--- config.mk ---
export PLATFORM = asap7
export DESIGN_NAME = mult_div_unit
export DESIGN_NICKNAME = d
export VERILOG_FILES = /design/src/rtl/mdu_pkg.sv /design/src/rtl/mdu_sign_fix.sv /design/src/rtl/mult_div_unit.sv
export SDC_FILE = /design/constraint.sdc
export NUM_CORES = 1
export LEC_CHECK = 0
export ABC_AREA = 1
export BUFFER_PORTS_ARGS = -buffer_cell BUFx2_ASAP7_75t_R
export CORE_ASPECT_RATIO = 1.2
export CORE_MARGIN = 1.2
export CORE_UTILIZATION = 55
export CORNER = TC
export CTS_CLUSTER_DIAMETER = 40
export DETAILED_ROUTE_END_ITERATION = 16
export GPL_TIMING_DRIVEN = 0
export PLACE_DENSITY = 0.75
export SLEW_MARGIN = 5
export SYNTH_ARGS = -nofsm -noshare
export SYNTH_HDL_FRONTEND = slang
export SYNTH_SLANG_ARGS = --single-unit
export TNS_END_PERCENT = 20
--- constraint.sdc ---
# times in ps, capacitances in fF
create_clock -name clock -period 450 [get_ports clock]
set_input_delay 90 -clock clock [delete_from_list [all_inputs] [get_ports clock]]
set_output_delay 90 -clock clock [all_outputs]
set_load 2 [all_outputs]
--- src/rtl/mdu_pkg.sv ---
// rtl/mdu_pkg.sv - shared widths, op codes and state encoding for the multiply/divide unit
package mdu_pkg;
    localparam int WIDTH = 32;
    localparam int ITERS = 32;

    typedef enum logic [1:0] {
        MDU_MULT  = 2'b00,
        MDU_MULTU = 2'b01,
        MDU_DIV   = 2'b10,
        MDU_DIVU  = 2'b11
    } mdu_op_e;

    typedef enum logic [1:0] {
        ST_IDLE = 2'b00,
        ST_RUN  = 2'b01,
        ST_FIX  = 2'b10
    } mdu_state_e;

    function automatic logic op_is_div(input logic [1:0] op);
        return op[1];
    endfunction

    function automatic logic op_is_signed(input logic [1:0] op);
        return ~op[0];
    endfunction
endpackage

--- src/rtl/mdu_sign_fix.sv ---
// rtl/mdu_sign_fix.sv - conditional two's-complement negate
module mdu_sign_fix #(
    parameter int WIDTH = 32
) (
    input  logic             neg,
    input  logic [WIDTH-1:0] val,
    output logic [WIDTH-1:0] res
);
    assign res = neg ? (~val + WIDTH'(1)) : val;
endmodule

--- src/rtl/mult_div_unit.sv ---
// rtl/mult_div_unit.sv - iterative 32-cycle shift-add multiplier / restoring divider with HI/LO
module mult_div_unit #(
    parameter int WIDTH = 32
) (
    input  logic             clock,
    input  logic             reset,
    input  logic             start,
    input  logic [1:0]       op,
    input  logic [WIDTH-1:0] rs_val,
    input  logic [WIDTH-1:0] rt_val,
    output logic             busy,
    output logic             done,
    output logic [WIDTH-1:0] hi,
    output logic [WIDTH-1:0] lo
);
    import mdu_pkg::*;

    localparam logic [5:0] LAST = 6'(ITERS - 1);

    mdu_state_e       state, state_nxt;
    logic [5:0]       count;
    logic             div_q, q_neg, r_neg, done_q;
    logic [WIDTH-1:0] opnd, acc_hi, acc_lo, hi_q, lo_q;
    logic [WIDTH-1:0] mag_a, mag_b, hi_pre, hi_res, lo_res;
    logic             sgn_in, q_neg_in, hi_inv, hi_neg;
    logic [WIDTH:0]   mul_sum, div_shift;
    logic [WIDTH-1:0] div_sub;
    logic             div_ge;

    assign sgn_in   = op_is_signed(op);
    // Divide by zero keeps quotient at all-ones, so its sign must not flip it.
    assign q_neg_in = sgn_in & (rs_val[WIDTH-1] ^ rt_val[WIDTH-1])
                      & ~(op_is_div(op) & (rt_val == '0));

    mdu_sign_fix #(.WIDTH(WIDTH)) u_mag_a (.neg(sgn_in & rs_val[WIDTH-1]), .val(rs_val), .res(mag_a));
    mdu_sign_fix #(.WIDTH(WIDTH)) u_mag_b (.neg(sgn_in & rt_val[WIDTH-1]), .val(rt_val), .res(mag_b));

    assign mul_sum   = {1'b0, acc_hi} + (acc_lo[0] ? {1'b0, opnd} : '0);
    assign div_shift = {acc_hi, acc_lo[WIDTH-1]};
    assign div_ge    = div_shift >= {1'b0, opnd};
    assign div_sub   = div_shift[WIDTH-1:0] - opnd;

    // 64-bit negate split in halves: upper half is ~hi unless the low half is zero.
    assign hi_inv = ~div_q & q_neg & (acc_lo != '0);
    assign hi_pre = hi_inv ? ~acc_hi : acc_hi;
    assign hi_neg = div_q ? r_neg : (q_neg & ~hi_inv);

    mdu_sign_fix #(.WIDTH(WIDTH)) u_fix_hi (.neg(hi_neg), .val(hi_pre), .res(hi_res));
    mdu_sign_fix #(.WIDTH(WIDTH)) u_fix_lo (.neg(q_neg), .val(acc_lo), .res(lo_res));

    always_ff @(posedge clock) begin
        if (reset) state <= ST_IDLE;
        else       state <= state_nxt;
    end

    always_comb begin
        state_nxt = state;
        case (state)
            ST_IDLE: if (start) state_nxt = ST_RUN;
            ST_RUN:  if (count == LAST) state_nxt = ST_FIX;
            ST_FIX:  state_nxt = ST_IDLE;
            default: state_nxt = ST_IDLE;
        endcase
    end

    always_ff @(posedge clock) begin
        if (reset) begin
            count  <= '0;
            div_q  <= 1'b0;
            q_neg  <= 1'b0;
            r_neg  <= 1'b0;
            opnd   <= '0;
            acc_hi <= '0;
            acc_lo <= '0;
            hi_q   <= '0;
            lo_q   <= '0;
            done_q <= 1'b0;
        end else begin
            done_q <= 1'b0;
            case (state)
                ST_IDLE: if (start) begin
                    count  <= '0;
                    div_q  <= op_is_div(op);
                    q_neg  <= q_neg_in;
                    r_neg  <= sgn_in & rs_val[WIDTH-1];
                    opnd   <= op_is_div(op) ? mag_b : mag_a;
                    acc_lo <= op_is_div(op) ? mag_a : mag_b;
                    acc_hi <= '0;
                end
                ST_RUN: begin
                    count <= count + 6'd1;
                    if (div_q) begin
                        acc_hi <= div_ge ? div_sub : div_shift[WIDTH-1:0];
                        acc_lo <= {acc_lo[WIDTH-2:0], div_ge};
                    end else begin
                        {acc_hi, acc_lo} <= {mul_sum, acc_lo[WIDTH-1:1]};
                    end
                end
                ST_FIX: begin
                    hi_q   <= hi_res;
                    lo_q   <= lo_res;
                    done_q <= 1'b1;
                end
                default: ;
            endcase
        end
    end

    assign busy = (state != ST_IDLE);
    assign done = done_q;
    assign hi   = hi_q;
    assign lo   = lo_q;
endmodule

==> summary.txt, run 1 <==
Timing
  – Hold Fails Final Rpt: 0
  – Tightest Pin Transition: around 130 ps
  – Slew margin rel.: 0.579
  – Slew Viols, Final: 0
  – Min Tclk post-route: approximately 440 ps
  – Skew final: a little over 8 ps
  – Max Freq: approximately 2300 MHz
  – Post-route clock period utilization: 0.986
  – Count of final setup violators: 0
  – Setup slack after layout: between 6 and 7 ps

Synth
  – Most area-consuming cells after synthesis: DFFHQNx1, AO21x1, AOI21x1
  – Yosys top cell by area: DFFHQNx1
  – Cells after Synth: 2522
  – Syn nets: roughly 2600
  – Average cell area after synthesis: about 0.11 um^2
  – Yosys reg bits: about 170
  – Distinct cells, synth: 37
  – Synth Warn #: 1
  – Syn Std Cell Area: ~270 um^2
  – Top cell type's share of synthesized area: 0.183
  – Sequential-to-total area share from yosys stat: 0.183

CTS
  – Clock tree buffer depth: 2
  – CTS tree: done
  – CTS Sinks: approximately 170
  – Reg clk slew, reported paths: approximately 16 ps
  – Clock latency on the worst-skew pair: roughly 84 ps
  – CTS H-tree lvls: 4
  – TritonCTS buffer count: 17
  – Root buffer cell: BUFx8

Floorplanning
  – Die area: just over 600 um^2
  – Core ar.: 488 um^2
  – Num ports: between 100 and 150
  – Die Ht: between 20 and 30 um
  – Initial Util: 0.561
  – Die width: between 20 and 25 um
  – Rows: between 80 and 90

Cells and area
  – Area grow syn2layout: 9.46%
  – Post-Layout Cell Count: just under 3000
  – Inserted Diodes: 0
  – Fraction of layout cells with a size suffix above 1: 0.310
  – Fin nets: ~2800
  – Final core utilization: 0.614

Critical path
  – CP max FO: 10
  – RR Startpoint: acc_hi[10]$_SDFFE_PP0P_
  – R2R depth: 13
  – Critical Path AT: 507 ps
  – R2r endpoint: acc_hi[27]$_SDFFE_PP0P_
  – Crit Path Class: flop to flop
  – CP startpoint: acc_hi[10]$_SDFFE_PP0P_
  – CP endpoint: acc_hi[27]$_SDFFE_PP0P_
  – Crit start category: flop
  – Worst setup EP type: flop
  – Critical path required time: approximately 510 ps
  – R2r setup slk: around 6.4 ps

Power
  – Internal power: between 1 and 1.5 mW
  – Lkg Pwr: 282 nW
  – Clk pwr share: 0.277
  – Max rail drop VDD: about 4500 uV
  – Sw Share: 0.390
  – Seq pwr share: 0.260
  – Total Power: ~2.0 mW
  – Power per standard cell area: 6740 mW/mm^2
  – NetSw: between 0.7 and 0.8 mW
  – Comb pwr share: 0.463

Routing
  – Vias per inst: around 7.8
  – Routed length per instance: roughly 2.6 um
  – Routed wire length: 7490 um
  – Via count: about 23000
  – ANT nets after route: 0
  – First-iteration detailed-routing DRC count: approximately 330
  – Remaining DRCs: 0
  – 1st-pass router iterations: 5

Global routing
  – All-Layer GR Usage: 0.145
  – Total global routing overflow: 0
  – First-pass GRT wire length: around 11000 um
  – Largest net degree at the start of global routing: 17
  – Vias in the first global route: 20100

Place
  – Pre-CTS WS: -40.0 ps
  – HPWL Detailed: between 6000 and 7000 um
  – RePlAce Congestion: 0.639
  – Number of I/O port buffers: 132
  – Placed cells: around 2800

Job
  – Max_cap viols: 0

Run status
  – Status: finished, final reports clean

Min path
  – Hold path startpoint: rt_val[31]
  – Worst Hold Class: input pin to flop
logic make-up after synthesis:
| kind of cell | share of synthesized area |
|---|---|
| buf+inv | 0.0885 |
| flops | 0.183 |
| fa+ha+maj | 0.00197 |
| xor+xnor | 0.118 |
| compound gates | 0.344 |
| simple gates | 0.264 |
worst min path at each step:
stage / to / slack [ps] / cells past startpoint
2_1_floorplan: r_neg$_SDFFE_PP0P_ / 53 / 1
3_3_place_gp: r_neg$_SDFFE_PP0P_ / 56 / 1
3_5_place_dp: r_neg$_SDFFE_PP0P_ / 56 / 1
4_1_cts: q_neg$_SDFFE_PP0P_ / 42 / 3
5_1_grt: q_neg$_SDFFE_PP0P_ / 43 / 3
6_report: q_neg$_SDFFE_PP0P_ / 45 / 3
cell usage after synthesis (all sizes together):
library cell and instances:
AND2 133, AND3 31, AND4 7, AO21 335, AO22 16, AO32 4, AOI21 198, AOI211 6
AOI22 8, AOI221 5, BUF 116, DFFHQN 172, FA 2, INV 355, MAJ 1, NAND2 251
NAND3 34, NOR2 233, NOR3 11, OA21 149, OA211 6, OA22 5, OAI21 145, OAI22 16
OR2 19, OR3 58, OR4 5, XNOR2 72, XOR2 129
metrics by stage:
step	hold WS (ps)	instance area [um^2]	TNS [ps]
2_1_floorplan	53.4	274	0
3_5_place_dp	56.4	288	-803
4_1_cts	42.1	298	-0.922
3_3_place_gp	56.5	288	-643
6_report	44.7	300	0
5_1_grt	43.1	300	-0.00733
power by group through the flow:
stage | logic (mW) | registers [mW] | clock network (mW)
floorplan | 0.784 | 0.531 | 0
global placement | 0.895 | 0.539 | 0
detailed placement | 0.903 | 0.540 | 0
CTS | 0.916 | 0.525 | 0.559
global route | 0.963 | 0.526 | 0.573
finish | 0.933 | 0.525 | 0.560
per-layer routing:
layer | routed length [um] | vias to the layer above | track usage
M1 | - | 8569 | -
M2 | 2550 | 12200 | 0.312
M4 | 726 | 191 | 0.0243
M5 | 262 | 2 | 0.0384
M3 | 3960 | 1533 | 0.322
M6 | 2 | 0 | 0
M7 | 0 | - | 0
worst max-delay path, stage by stage, from the launching register on:
cell and delay [ps]:
DFFHQNx1 79, XNOR2x2 52, AND2x2 26, NAND2x1 25, NOR2x1 23, NAND2x1 19
AOI21x1 15, OAI21x1 29, NAND2x1 23, BUFx4f 32, BUFx4f 32, NAND3x1 29
AOI21x1 14, OAI21x1 13
repair_timing:
action | in CTS | in global routing
setup buffers | 10 | 11
resized for setup | 21 | 8
cloned | 0 | 1
endpoints found under the setup margin | 44 | 32
hold buffers | 0 | 0
pin swaps | 3 | 7
layout by cell type (no fill, tap or decap), types with 3 or more instances in the layout:
| cell type | instances |
|---|---|
| XOR2x2 | 128 |
| AND3x1 | 31 |
| NOR3x1 | 11 |
| AO32x1 | 4 |
| AO22x1 | 16 |
| AOI211x1 | 6 |
| BUFx3 | 25 |
| NAND2x1 | 246 |
| OAI22x1 | 16 |
| OR3x1 | 57 |
| NAND3x1 | 34 |
| DFFHQNx2 | 13 |
| NOR2x2 | 5 |
| DFFHQNx1 | 159 |
| BUFx6f | 3 |
| AOI21x1 | 198 |
| INVx1 | 353 |
| OR2x2 | 19 |
| OA211x2 | 6 |
| OR4x1 | 5 |
| AO21x1 | 335 |
| OAI21x1 | 145 |
| AOI221x1 | 5 |
| AOI22x1 | 8 |
| XNOR2x2 | 70 |
| BUFx2 | 238 |
| BUFx4f | 5 |
| AND2x2 | 133 |
| NAND2x2 | 5 |
| BUFx10 | 3 |
| AND4x1 | 7 |
| BUFx16f | 16 |
| OA22x2 | 5 |
| OA21x2 | 149 |
| NOR2x1 | 228 |
area by class of cell:
type / count / area, um^2
Tap cell: 178 / 5.19
Fill cell: 2713 / 188
Buffer: 116 / 8.92
Sequential cell: 172 / 50.3
Clock inverter: 8 / 1.59
Inverter: 355 / 15.6
Multi-Input combinational cell: 1879 / 199
Clock buffer: 24 / 6.94
Timing Repair Buffer: 154 / 11.6
registers in the layout (all words and copies together) (netlist names):
name    count
acc_hi     32
acc_lo     32
hi         32
lo         32
opnd       32
count       6
state       2
div_q       1
done        1
q_neg       1
r_neg       1
Note: power is estimated with default switching activity, not from simulation.
==> run 2: changes to the inputs <==
Settings changed: CORE_MARGIN 1.2 to default.
==> summary.txt, run 2 (synthesis results as in run 1) <==
Min path
  – Worst Hold Class: input pin to flop
  – Hold Path Sink: q_neg$_SDFFE_PP0P_
  – Hold path startpoint: rt_val[31]
  – Hold path depth: 3 (unchanged)

Critical path
  – CP max FO: 10 (unchanged)
  – Critical Path AT: 504 ps (-3 ps)
  – Critical path required time: 511 ps (-2 ps)
  – R2r endpoint: acc_hi[28]$_SDFFE_PP0P_
  – Crit Path Class: flop to flop
  – R2r setup slk: 8 ps (about the same)
  – RR Startpoint: acc_hi[10]$_SDFFE_PP0P_
  – Worst setup EP type: flop
  – R2R depth: 13 (unchanged)
  – Crit start category: flop

Routing
  – First-iteration detailed-routing DRC count: 282 (-13%)
  – WL M2: 2530 um (-0.67%)
  – Routed wire length: 7470 um (-0.29%)
  – Routed length per instance: 2.58 um (-0.50%)
  – Via count: 22500 (-0.12%)
  – M4 routed WL: 705 um (-2.9%)
  – ANT nets after route: 0 (unchanged)
  – 1st-pass router iterations: 4 (-1)
  – Remaining DRCs: 0 (unchanged)
  – Vias per inst: 7.78 (-0.33%)
  – M3 wire len: 3990 um (+0.91%)

CTS
  – CTS tree: done
  – TritonCTS buffer count: 17 (unchanged)
  – CTS Hold Bufs: 0 (unchanged)
  – Root buffer cell: BUFx8
  – CTS Sinks: 172 (unchanged)
  – CTS H-tree lvls: 4 (unchanged)
  – Reg clk slew, reported paths: 16 ps (about the same)
  – Clock tree buffer depth: 2 (unchanged)
  – Clock latency on the worst-skew pair: 89 ps (+6 ps)

Cells and area
  – Most common cell after layout, fill and taps aside: INVx1
  – Inserted Diodes: 0 (unchanged)
  – Fin nets: 2770 (+0.14%)
  – Area grow syn2layout: 10.1%
  – Fillers: 2698 (-0.55%)
  – Fraction of layout cells with a size suffix above 1: 0.315 (+0.00507)
  – Most frequent cells in the layout: INVx1, AO21x1, NAND2x1, BUFx2, NOR2x1

Timing
  – Tightest Pin Transition: 140 ps (+5.77 ps)
  – Slew margin rel.: 0.561 (-0.0180)
  – Count of final setup violators: 0 (unchanged)
  – Skew final: 16.0 ps (+7.68 ps)
  – Post-route clock period utilization: 0.983 (-0.00273)
  – Slew Viols, Final: 0 (unchanged)
  – Setup slack after layout: 7.59 ps (+1.23 ps)
  – Setup_tns: 0 ps (unchanged)
  – Min Tclk post-route: 442 ps (-1.23 ps)
  – Fin Hold WS: 45.3 ps (+0.614 ps)
  – Hold Fails Final Rpt: 0 (unchanged)
  – RSZ-0062 raised after global routing: yes
  – Max Freq: 2260 MHz (+0.28%)

Place
  – Number of I/O port buffers: 132 (unchanged)
  – Pre-CTS WS: -43.1 ps (-3.17 ps)
  – HPWL Detailed: 6320 um (-0.19%)
  – RePlAce Congestion: 0.647 (+1.2%)

Power
  – Lkg Pwr: 285 nW (+0.84%)
  – Power per standard cell area: 6860 mW/mm^2 (+1.8%)
  – Max rail drop VDD: 4920 uV (+9.2%)

Global routing
  – M2 Resource Use GR: 0.312 (+0.000409)
  – M3 GRT Util: 0.341 (+0.0185)
  – Top Usage Layer GRT: M3
  – GRT M4 Usage: 0.0279 (+0.00362)
  – First-pass GRT wire length: 11100 um (-0.79%)
  – Vias in the first global route: 20300 (+0.67%)
  – Largest net degree at the start of global routing: 18 (+1)
  – All-Layer GR Usage: 0.149 (+0.00423)
  – Total global routing overflow: 0 (unchanged)

Floorplanning
  – Die area: 591 um^2 (-3.2%)
  – Die width: 22.4 um (-1.8%)
  – Num ports: 135 (unchanged)
  – Rows: 90 (+1.1%)
  – Initial Util: 0.555 (-0.00623)
  – Core ar.: 493 um^2 (+1.1%)
  – Die Ht: 26.4 um (-1.5%)

Job
  – Max_cap viols: 0 (unchanged)

Run status
  – Status: finished, final reports clean
==> run 2: cell types whose count changed in the layout (fill, tap and decap cells not counted), moves of 3 or more <==
cell and change:
DFFHQNx1 -6, DFFHQNx2 +6, BUFx4f +4, BUFx2 -3
==> run 2: power by group <==
part	internal, mW	leakage [nW]	switching [mW]
clock	0.372	13.3	0.229
sequential	0.489	39.1	0.0354
combinational	0.405	232	0.534
==> run 2: repair_timing <==
item	CTS	global route
setup buffers	8	18
gates resized for setup	22	21
setup endpoints to repair	43	39
pin swaps	2	11
==> run 2: per-layer routing <==
metal  vias to the layer above  part of all wire
M5                           0             0.033
M3                        1547              0.53
M1                        8579                 -
M7                           -                 0
M6                           0                 0
M4                         173             0.094
M2                       12200              0.34
==> run 2: how the worst max path moves through the flow <==
stage | startpoint | slack (ps) | cells past startpoint | to
finish | acc_hi[10]$_SDFFE_PP0P_ | 8 | 13 | acc_hi[28]$_SDFFE_PP0P_
global route | acc_lo[25]$_SDFFE_PP0P_ | -3 | 14 | hi[18]$_SDFFE_PP0P_
CTS | acc_lo[0]$_SDFFE_PP0P_ | -4 | 16 | acc_hi[27]$_SDFFE_PP0P_
detailed placement | acc_hi[25]$_SDFFE_PP0P_ | -43 | 13 | acc_hi[27]$_SDFFE_PP0P_
global placement | acc_hi[25]$_SDFFE_PP0P_ | -38 | 13 | acc_hi[27]$_SDFFE_PP0P_
floorplan | acc_lo[8]$_SDFFE_PP0P_ | 22 | 13 | hi[15]$_SDFFE_PP0P_
==> run 2: worst max-delay path, stage by stage (launching register included) <==
cell      delay (ps)
DFFHQNx1          79
XNOR2x2           52
AND2x2            26
NAND2x1           26
NOR2x1            24
NAND2x1           19
AOI21x1           15
OAI21x1           30
NAND2x1           22
BUFx4f            33
BUFx4f            31
NAND3x1           27
AOI21x1           16
OAI21x1           13
==> run 2: metrics by stage <==
| stage | power, mW | area [um^2] | util | std cells |
|---|---|---|---|---|
| 2_1_floorplan | 1.31 | 274 | - | 2522 |
| 3_3_place_gp | 1.43 | 288 | 0.585 | 2834 |
| 3_5_place_dp | 1.44 | 288 | 0.585 | 2834 |
| 4_1_cts | 2.04 | 299 | 0.606 | 2874 |
| 5_1_grt | 2.11 | 301 | 0.610 | 2892 |
| 6_report | 2.07 | 301 | 0.610 | 2892 |
==> run 2: layout make-up <==
class                   instances  area, um^2  area share
multi-input cells            1879         200       0.663
plain buffers                 116        9.00      0.0299
clock inverters                 8        1.87     0.00620
flip-flops and latches        172        50.4       0.167
inverters                     355        15.6      0.0517
well taps                     180        5.25      0.0174
clock buffers                  24        7.49      0.0249
repair buffers                158        12.0      0.0398
==> run 3: changes to the inputs <==
Settings changed: ABC_CLOCK_PERIOD_IN_PS from default to 450, REMOVE_ABC_BUFFERS from default to 1, SLEW_MARGIN 5 to 25.
==> summary.txt, run 3 (synthesis results as in run 1) <==
Run status
  – Status: complete, but fails checks
  – Violated checks: negative setup slack

Floorplanning
  – Die Ht: 26.4 um (unchanged)
  – Num ports: 135 (unchanged)
  – Die width: 22.4 um (unchanged)
  – Initial Util: 0.555 (unchanged)
  – Core ar.: 493 um^2 (unchanged)
  – Rows: 90 (unchanged)
  – Die area: 591 um^2 (unchanged)

Routing
  – 1st-pass router iterations: 4 (unchanged)
  – Via count: 22100 (-1.7%)
  – First-iteration detailed-routing DRC count: 361 (+28%)
  – WL M2: 2330 um (-8.0%)
  – Vias per inst: 7.66 (-1.6%)
  – Routed length per instance: 2.39 um (-7.4%)
  – ANT nets after route: 0 (unchanged)
  – M4 routed WL: 783 um (+11%)
  – Routed wire length: 6920 um (-7.4%)
  – Remaining DRCs: 0 (unchanged)
  – M3 wire len: 3620 um (-9.3%)

CTS
  – Clock tree buffer depth: 2 (unchanged)
  – CTS Sinks: 172 (unchanged)
  – Root buffer cell: BUFx8
  – TritonCTS buffer count: 17 (unchanged)
  – Reg clk slew, reported paths: 15 ps (about the same)
  – CTS tree: done
  – CTS H-tree lvls: 4 (unchanged)
  – Clock latency on the worst-skew pair: 87 ps (-2 ps)

Global routing
  – First-pass GRT wire length: 10400 um (-5.8%)
  – Largest net degree at the start of global routing: 64 (+46)
  – Total global routing overflow: 0 (unchanged)
  – All-Layer GR Usage: 0.137 (-0.0119)
  – Vias in the first global route: 19900 (-1.7%)

Place
  – Number of I/O port buffers: 134 (+1.5%)
  – RePlAce Congestion: 0.610 (-5.7%)
  – HPWL Detailed: 5350 um (-15%)
  – Pre-CTS WS: -195 ps (-152 ps)
  – Placed cells: 2754 (-2.8%)

Critical path
  – CP Depth: 16 (+3)
  – Critical path required time: 512 ps (about the same)
  – R2r endpoint: hi[20]$_SDFFE_PP0P_
  – CP max-delay cell: DFFHQNx3
  – CP Buf/Inv Count: 4 (+2)
  – CP cell instances: NAND2x2 > NOR2x2 > NAND2x2 > NOR2x2 > AOI21x1 > BUFx6f > BUFx3 > NOR2x1 > AOI21x1 > BUFx6f > BUFx6f > AO21x1 > AND2x2 > NAND2x1 > XNOR2x1 > AOI21x1
  – Crit path largest cell delay: 78 ps (about the same)
  – RR Startpoint: acc_lo[0]$_SDFFE_PP0P_
  – Crit start category: flop
  – Crit Path Class: flop to flop
  – CP max FO: 10 (unchanged)
  – Worst setup EP type: flop
  – R2R depth: 16 (+3)
  – R2r setup slk: -4 ps (-12 ps)
  – Critical Path AT: 517 ps (+13 ps)
  – CP top delay family: simple AND/OR/NAND/NOR gates

Cells and area
  – Most common cell after layout, fill and taps aside: INVx1
  – Most frequent cells in the layout: INVx1, AO21x1, NAND2x1, NOR2x1, AOI21x1
  – Fin nets: 2768 (-0.072%)
  – Inserted Diodes: 0 (unchanged)
  – Area grow syn2layout: 12.7%
  – Fillers: 2594 (-3.9%)
  – Fraction of layout cells with a size suffix above 1: 0.331 (+0.0161)
  – Post-Layout Cell Count: 2890 (-0.069%)
  – Storage cell area: 50.7 um^2 (+0.52%)
  – Multi-input logic area: 201 um^2 (+0.53%)

Timing
  – Min Tclk post-route: 454 ps (+11.9 ps)
  – RSZ-0062 raised after global routing: yes
  – Slew margin rel.: 0.341 (-0.220)
  – Hold Fails Final Rpt: 0 (unchanged)
  – Setup slack after layout: -4.31 ps (-11.9 ps)
  – Post-route clock period utilization: 1.01 (+0.0264)
  – Slew Viols, Final: 0 (unchanged)
  – Max Freq: 2200 MHz (-2.6%)
  – Skew final: 12.6 ps (-3.38 ps)
  – Count of final setup violators: 5 (+5)
  – Tightest Pin Transition: 211 ps (+70.5 ps)

Power
  – Lkg Pwr: 304 nW (+6.8%)
  – Max rail drop VDD: 3790 uV (-23%)
  – Power per standard cell area: 6680 mW/mm^2 (-2.6%)

Job
  – Max_cap viols: 0 (unchanged)

Min path
  – Hold Path Sink: q_neg$_SDFFE_PP0P_
  – Worst Hold Class: input pin to flop
  – Hold path startpoint: rt_val[31]
  – Hold path depth: 3 (unchanged)
## run 3: worst max-delay path by stage
stage / from / endpoint
4_1_cts: acc_hi[4]$_SDFFE_PP0P_ / acc_hi[29]$_SDFFE_PP0P_
3_3_place_gp: div_q$_SDFFE_PP0P_ / hi[15]$_SDFFE_PP0P_
5_1_grt: acc_lo[0]$_SDFFE_PP0P_ / hi[28]$_SDFFE_PP0P_
6_report: acc_lo[0]$_SDFFE_PP0P_ / hi[20]$_SDFFE_PP0P_
2_1_floorplan: div_q$_SDFFE_PP0P_ / hi[15]$_SDFFE_PP0P_
3_5_place_dp: reset / acc_hi[11]$_SDFFE_PP0P_
## run 3: repair_timing
item / 4_1_cts / 5_1_grt
gates resized for setup: 77 / 24
setup buffers: 55 / 43
pin swaps: 20 / 39
hold endpoints to repair: 0 / 0
hold buffers: 0 / 0
cloned: 4 / 0
endpoints found under the setup margin: 72 / 37
## run 3: metal layers
layer	share of wire	track usage
M2	0.34	0.299
M3	0.52	0.304
M4	0.11	0.0273
M5	0.027	0.0302
M6	0	0
M7	0	0
## run 3: metrics by stage
stage                     area (um^2)   util  TNS [ps]  hold WS [ps]  power, mW
final                             308  0.625     -14.8          37.4       2.06
after global routing              308  0.625      -217          34.9       2.11
after CTS                         303  0.614     -16.2          33.5       2.03
after detailed placement          287  0.581    -12127          55.2       1.44
after global placement            280  0.567    -78879          54.6       1.42
after floorplan                   265      -    -34390          53.4       1.30
## run 3: layout make-up
type | count | share of cell area
tap | 180 | 0.0170
sequential | 172 | 0.164
timing repair inverter | 2 | 0.000756
clock buffer | 25 | 0.0231
clock inverter | 7 | 0.00373
inverter | 355 | 0.0543
multi-input combinational | 1879 | 0.651
timing repair buffer | 270 | 0.0861
## run 3: tightest hold or removal path: stages
cell and delay, ps:
BUFx2 17, OR3x1 19, AOI21x1 9
## run 3: where the power goes
group          internal, mW  switching, mW
sequential            0.491         0.0351
clock                 0.344          0.212
combinational         0.441          0.537
